`src/rtl/cd_ctrl_pkg.sv`:
```
// Shared types for the compression/decompression engine arbiter:
// command and response encodings, controller states and default bus widths.
package cd_ctrl_pkg;

  localparam int CD_DATA_W = 80;
  localparam int CD_CODE_W = 8;

  typedef enum logic [1:0] {
    CMD_NOP    = 2'b00,
    CMD_COMP   = 2'b01,
    CMD_DECOMP = 2'b10,
    CMD_RSVD   = 2'b11
  } cmd_e;

  typedef enum logic [1:0] {
    RESP_NONE    = 2'b00,
    RESP_OK      = 2'b01,
    RESP_ERR     = 2'b10,
    RESP_ILLEGAL = 2'b11
  } resp_e;

  typedef enum logic [1:0] {
    ST_IDLE  = 2'b00,
    ST_ISSUE = 2'b01,
    ST_WAIT  = 2'b10,
    ST_RESP  = 2'b11
  } state_e;

  // Only compress and decompress ever reach the engine.
  function automatic logic cmd_is_legal(input logic [1:0] cmd);
    return (cmd == CMD_COMP) || (cmd == CMD_DECOMP);
  endfunction

endpackage

```
`src/rtl/rr_arbiter.sv`:
```
// Combinational round-robin picker: first valid requester at or after ptr,
// wrapping modulo NUM_REQ, reported as one-hot grant plus binary index.
module rr_arbiter #(
  parameter int NUM_REQ = 4,
  parameter int IDX_W   = $clog2(NUM_REQ)
) (
  input  logic [NUM_REQ-1:0] valid,
  input  logic [IDX_W-1:0]   ptr,
  output logic [NUM_REQ-1:0] grant,
  output logic [IDX_W-1:0]   idx,
  output logic               any
);

  int cand_s;

  // Scan requesters starting at ptr and stop at the first valid one.
  always_comb begin
    grant  = '0;
    idx    = '0;
    any    = 1'b0;
    cand_s = 0;
    for (int k = 0; k < NUM_REQ; k++) begin
      cand_s = int'(ptr) + k;
      if (cand_s >= NUM_REQ) begin
        cand_s = cand_s - NUM_REQ;
      end else begin
        cand_s = cand_s;
      end
      if (!any && valid[cand_s]) begin
        any = 1'b1;
        idx = IDX_W'(cand_s);
      end else begin
        any = any;
      end
    end
    grant[idx] = any;
  end

endmodule

```
`src/rtl/comp_decomp_arbiter.sv`:
```
// Round-robin front end that shares one compression/decompression engine among
// NUM_REQ requesters, sequencing each transaction as issue -> wait -> respond.
module comp_decomp_arbiter
  import cd_ctrl_pkg::*;
#(
  parameter int NUM_REQ = 4,
  parameter int DATA_W  = CD_DATA_W,
  parameter int CODE_W  = CD_CODE_W,
  parameter int TIMEOUT = 64
) (
  input  logic                      clk,
  input  logic                      reset,
  input  logic [NUM_REQ-1:0]        req_valid,
  input  logic [2*NUM_REQ-1:0]      req_cmd,
  input  logic [DATA_W*NUM_REQ-1:0] req_data_in,
  input  logic [CODE_W*NUM_REQ-1:0] req_compressed_in,
  output logic [NUM_REQ-1:0]        req_ready,
  output logic [NUM_REQ-1:0]        rsp_valid,
  output logic [1:0]                rsp_code,
  output logic [CODE_W-1:0]         rsp_compressed,
  output logic [DATA_W-1:0]         rsp_decompressed,
  output logic [1:0]                eng_command,
  output logic [DATA_W-1:0]         eng_data_in,
  output logic [CODE_W-1:0]         eng_compressed_in,
  input  logic [CODE_W-1:0]         eng_compressed_out,
  input  logic [DATA_W-1:0]         eng_decompressed_out,
  input  logic [1:0]                eng_response,
  output logic                      busy,
  output logic [7:0]                timeout_cnt
);

  localparam int IDX_W = $clog2(NUM_REQ);
  localparam int TMR_W = $clog2(TIMEOUT);
  localparam logic [NUM_REQ-1:0] ONE_HOT0 = {{(NUM_REQ-1){1'b0}}, 1'b1};

  state_e                 state_r;
  logic [IDX_W-1:0]       ptr_r;
  logic [IDX_W-1:0]       id_r;
  cmd_e                   cmd_r;
  logic [TMR_W-1:0]       tmr_r;
  logic [NUM_REQ-1:0]     sel_grant_s;
  logic [IDX_W-1:0]       sel_idx_s;
  logic                   sel_any_s;
  logic [1:0]             sel_cmd_s;
  logic [IDX_W-1:0]       next_ptr_s;

  rr_arbiter #(
    .NUM_REQ (NUM_REQ),
    .IDX_W   (IDX_W)
  ) u_rr (
    .valid (req_valid),
    .ptr   (ptr_r),
    .grant (sel_grant_s),
    .idx   (sel_idx_s),
    .any   (sel_any_s)
  );

  // Selected command and the pointer value that follows the current owner.
  always_comb begin
    sel_cmd_s = req_cmd[2*sel_idx_s +: 2];
    if (id_r == IDX_W'(NUM_REQ - 1)) begin
      next_ptr_s = '0;
    end else begin
      next_ptr_s = id_r + IDX_W'(1);
    end
  end

  // Transaction FSM; every output is a register so reset clears them at once.
  always_ff @(posedge clk or posedge reset) begin
    if (reset) begin
      state_r           <= ST_IDLE;
      ptr_r             <= '0;
      id_r              <= '0;
      cmd_r             <= CMD_NOP;
      tmr_r             <= '0;
      req_ready         <= '0;
      rsp_valid         <= '0;
      rsp_code          <= 2'b00;
      rsp_compressed    <= '0;
      rsp_decompressed  <= '0;
      eng_command       <= 2'b00;
      eng_data_in       <= '0;
      eng_compressed_in <= '0;
      busy              <= 1'b0;
      timeout_cnt       <= 8'd0;
    end else begin
      req_ready   <= '0;
      rsp_valid   <= '0;
      eng_command <= CMD_NOP;
      case (state_r)
        ST_IDLE: begin
          if (sel_any_s) begin
            id_r              <= sel_idx_s;
            cmd_r             <= cmd_e'(sel_cmd_s);
            eng_data_in       <= req_data_in[sel_idx_s*DATA_W +: DATA_W];
            eng_compressed_in <= req_compressed_in[sel_idx_s*CODE_W +: CODE_W];
            req_ready         <= sel_grant_s;
            eng_command       <= cmd_is_legal(sel_cmd_s) ? sel_cmd_s : 2'b00;
            busy              <= 1'b1;
            state_r           <= ST_ISSUE;
          end else begin
            state_r <= ST_IDLE;
          end
        end
        ST_ISSUE: begin
          // Anything the engine reports during issue is deliberately not looked at.
          if (cmd_is_legal(cmd_r)) begin
            tmr_r   <= '0;
            state_r <= ST_WAIT;
          end else begin
            rsp_code         <= RESP_ILLEGAL;
            rsp_compressed   <= '0;
            rsp_decompressed <= '0;
            rsp_valid        <= ONE_HOT0 << id_r;
            state_r          <= ST_RESP;
          end
        end
        ST_WAIT: begin
          if (eng_response != RESP_NONE) begin
            rsp_code         <= (eng_response == RESP_ILLEGAL) ? RESP_ERR : eng_response;
            rsp_compressed   <= eng_compressed_out;
            rsp_decompressed <= eng_decompressed_out;
            rsp_valid        <= ONE_HOT0 << id_r;
            state_r          <= ST_RESP;
          end else if (tmr_r == TMR_W'(TIMEOUT - 1)) begin
            rsp_code         <= RESP_ERR;
            rsp_compressed   <= '0;
            rsp_decompressed <= '0;
            rsp_valid        <= ONE_HOT0 << id_r;
            if (timeout_cnt != 8'hFF) begin
              timeout_cnt <= timeout_cnt + 8'd1;
            end else begin
              timeout_cnt <= timeout_cnt;
            end
            state_r <= ST_RESP;
          end else begin
            tmr_r <= tmr_r + TMR_W'(1);
          end
        end
        ST_RESP: begin
          ptr_r   <= next_ptr_s;
          busy    <= 1'b0;
          state_r <= ST_IDLE;
        end
        default: begin
          busy    <= 1'b0;
          state_r <= ST_IDLE;
        end
      endcase
    end
  end

endmodule

```
`config.mk`:
```
export PLATFORM = ihp-sg13g2
export DESIGN_NAME = comp_decomp_arbiter
export DESIGN_NICKNAME = d
export VERILOG_FILES = /design/src/rtl/cd_ctrl_pkg.sv /design/src/rtl/rr_arbiter.sv /design/src/rtl/comp_decomp_arbiter.sv
export SDC_FILE = /design/constraint.sdc
export NUM_CORES = 1
export LEC_CHECK = 0
export ABC_AREA = 1
export ABC_CLOCK_PERIOD_IN_PS = 10700
export BUFFER_PORTS_ARGS = -buffer_cell sg13g2_buf_2
export CORE_ASPECT_RATIO = 1.2
export CORE_MARGIN = 20
export CORE_UTILIZATION = 30
export CTS_CLUSTER_SIZE = 5
export DETAILED_ROUTE_END_ITERATION = 7
export PLACE_DENSITY_LB_ADDON = 0.08
export RECOVER_POWER = 100
export SLEW_MARGIN = 15
export SYNTH_ARGS = -nofsm -noshare
export SYNTH_HDL_FRONTEND = slang
export SYNTH_SLANG_ARGS = --single-unit
```
`constraint.sdc`:
```
create_clock -name clk -period 10.7 [get_ports clk]
set_input_delay 2.675 -clock clk [delete_from_list [all_inputs] [get_ports clk]]
set_output_delay 2.675 -clock clk [all_outputs]
set_load 0.1 [all_outputs]
```
==> metrics.txt <==
CTS resizes 0; largest net degree at the start of global routing 9; critical path's largest stage delay 390 ps; portion of the post-synthesis area used by sequential elements 0.484; worst setup path class in2reg; cell count after synthesis 1486; net count of the mapped netlist 1942; count of pins over their slew limit 0; DRC violations left 0; Primary FF master, synth dfrbpq_1; VDD IR max 2.51 mV; vias 12400; worst relative slew slack 0.796; worst hold path cell count 2; Hold Buf Count CTS 0; number of distinct standard cells referenced by the synthesized netlist 27; critical path endpoint category flip-flop; height of the chip 332 µm; initial core utilization 0.306; vias per std cell 5.47; Starting DRT DRC Count 448; worst hold-check slack 284 ps; clk sink count 211; floorplan die area 94300 µm²; crit-path most repeated cell buf_1; post-layout worst setup margin 5760 ps; buffer levels on the longest clock path 3; Maximum Capacitance Violations 0; total routing usage reported by global routing 0.101; Worst Setup Slack post-DPL 5610 ps; port bufs 652; Metal4 track utilization from global routing 0.00281; initial antenna violation count 0; type of the tightest min-delay check reg2reg; Worst Min Path Start rsp_decompressed[58]; number of max-fanout violations in the final report 0; total global routing overflow 0; Worst-Margin Slew 512 ps; signed area change from the synthesized netlist to the final layout 37.1%; diode insertion count for antenna repair 0; static leakage 2680 nW; timing-limited maximum frequency 203 MHz; final setup fails 0; H-Tree Depth 3; required time reported for the critical path endpoint 10850 ps; clock root buffer master buf_16; detailed-route wire length per cell 32.7 µm; cells traversed along the worst timing path buf_1 > inv_1 > nand2_1 > nand2_1 > nor2_1 > inv_1 > a21oi_1 > nand3_1 > nor2_1 > buf_1 > buf_1 > buf_1 > buf_1 > buf_1 > nand2_1 > nand3_1 > nor2b_1 > nor2_1; minimum period implied by the final worst setup slack 4940 ps; DP Wirelength 63.2 mm; TritonRoute pass-1 iters 5; endpoint of the worst hold-timing path rsp_decompressed[58]; Yosys top cell area share 0.484; sum of negative setup slack 0 ps; global routing Metal2 resource utilization 0.216; data arrival time of the worst path 5080 ps; area leader, netlist dfrbpq_1; outcome completed; cell class contributing the biggest share of worst-path delay buffers and inverters; CP Depth 18; number of top-level design ports 653; final number of hold-violating endpoints 0; Routed Antenna Nets 0; ratio of cells with drive above 1 in the final layout 0.244; Register-to-Register Path Depth 18; cell types occupying the most area after synthesis dfrbpq_1 48%, nand3_1 10%, nand2_1 8.9%, nor2_1 6.5%, nor2b_1 4.2%; Global Route Metal3 Usage 0.189; peak-usage layer in the global routing report Metal2; Final Wtd Congestion 0.647; source-to-sink clock delay at the later pin of the worst-skew pair 270 ps; core area 69900 µm²; setup repair after global routing missed its margin false; Mapped Area 21400 µm²; reg-to-reg endpoint eng_data_in[46]; count of warnings emitted by yosys 1; FP Rows 76; Reg2Reg Setup Slack 7840 ps; first-pass GRT wire length 106 mm; Worst R2R Start ptr_r[0]; number of buffers inserted by post-CTS setup repair 0; power consumption 5.73 mW; flip-flop and latch count after synthesis 211; Clk pin slew, worst setup/hold paths 20 ps; DRT Wirelength 74.2 mm; clock tree from TritonCTS built; TritonCTS Buffers 52; worst path buffer plus inverter count 8; number of global-route vias before repair 13700; width of the die 284 µm; maximum clock skew at final layout 7.42 ps; Well Taps 0; Mean Syn Cell Area 14.4 µm²; fraction of the cycle the final worst path needs 0.461; critical path fanouts, max 8; critical-path cell with the highest stage delay nor2_1; power density over the cells 196 nW/µm²; crit path launch type input pin; Final nets 2717
synth_stat cells (18+ instances only):
master,n
inv_1,123
buf_1,32
buf_4,18
a21oi_2,30
nand2_1,262
dfrbpq_1,211
nand3_1,236
nor2b_1,98
o21ai_1,93
nor2_1,192
buf_2,31
buf_8,18
a21oi_1,69
nor2_2,23
cell type report:
class	count	area, µm²
multi-input cells	1045	8840
fillers	4637	40600
inverters	127	695
clock buffers	58	2610
repair buffers	824	6800
flip-flops and latches	211	10300
clock inverters	1	5.44
how the worst max path moves through the flow:
stage	from	end	slack [ps]
floorplan	reset	busy	4240
global placement	req_valid[2]	eng_data_in[61]	5690
detailed placement	req_valid[1]	eng_data_in[61]	5610
CTS	req_valid[1]	eng_data_in[61]	5930
global route	req_valid[1]	eng_data_in[46]	5510
finish	req_valid[1]	eng_data_in[46]	5760
state kept, by name, summed over array words and instances (netlist names):
| signal | count |
|---|---|
| rsp_decompressed | 80 |
| cmd_r | 2 |
| state_r | 2 |
| tmr_r | 6 |
| eng_compressed_in | 8 |
| timeout_cnt | 8 |
| req_ready | 4 |
| rsp_code | 2 |
| rsp_valid | 4 |
| rsp_compressed | 8 |
| ptr_r | 2 |
| id_r | 2 |
| eng_data_in | 80 |
| busy | 1 |
| eng_command | 2 |
power breakdown:
| part | internal [mW] | switching, mW | total [mW] |
|---|---|---|---|
| clock network | 0.779 | 0.309 | 1.09 |
| registers | 1.57 | 0.105 | 1.67 |
| logic | 0.695 | 2.27 | 2.97 |
per-stage QoR:
stage	util	instances	instance area [µm²]
6_report	0.419	2266	29300
5_1_grt	0.419	2266	29300
4_1_cts	0.426	2266	29800
3_5_place_dp	0.388	2207	27200
3_3_place_gp	0.388	2207	27200
2_1_floorplan	-	1486	21400
placed cells by master (no fill, tap or decap):
| master | count |
|---|---|
| a21oi_1 | 81 |
| buf_2 | 453 |
| buf_16 | 57 |
| a21oi_2 | 18 |
| dfrbpq_1 | 211 |
| nor3_1 | 17 |
| xnor2_1 | 8 |
| xor2_1 | 1 |
| inv_1 | 126 |
| a22oi_1 | 1 |
| nand2_2 | 2 |
| nand3_1 | 236 |
| nor2_1 | 196 |
| o21ai_1 | 93 |
| a21o_1 | 3 |
| buf_8 | 1 |
| inv_2 | 2 |
| nand2b_1 | 2 |
| nor2b_1 | 99 |
| buf_1 | 371 |
| nand4_1 | 1 |
| nor2_2 | 19 |
| and2_1 | 2 |
| nand2_1 | 266 |
metal layers:
metal   routed length [µm]  vias up
Metal2               34000     5731
Metal3               38800      174
Metal1                   -     6494
Metal4                1390        0
Metal5                   0        -
tightest hold or removal path, cell delays in order, from the launching register on:
cell and delay [ps]:
dfrbpq_1 170, nand2_1 40, o21ai_1 40
cells by family after synthesis:
logic type,Yosys count,share of synthesized area
compound gates,196,0.0914
xor+xnor,9,0.00611
buf+inv,230,0.0973
flops,211,0.484
simple gates,840,0.321
Power figures use the tool's default switching activity.
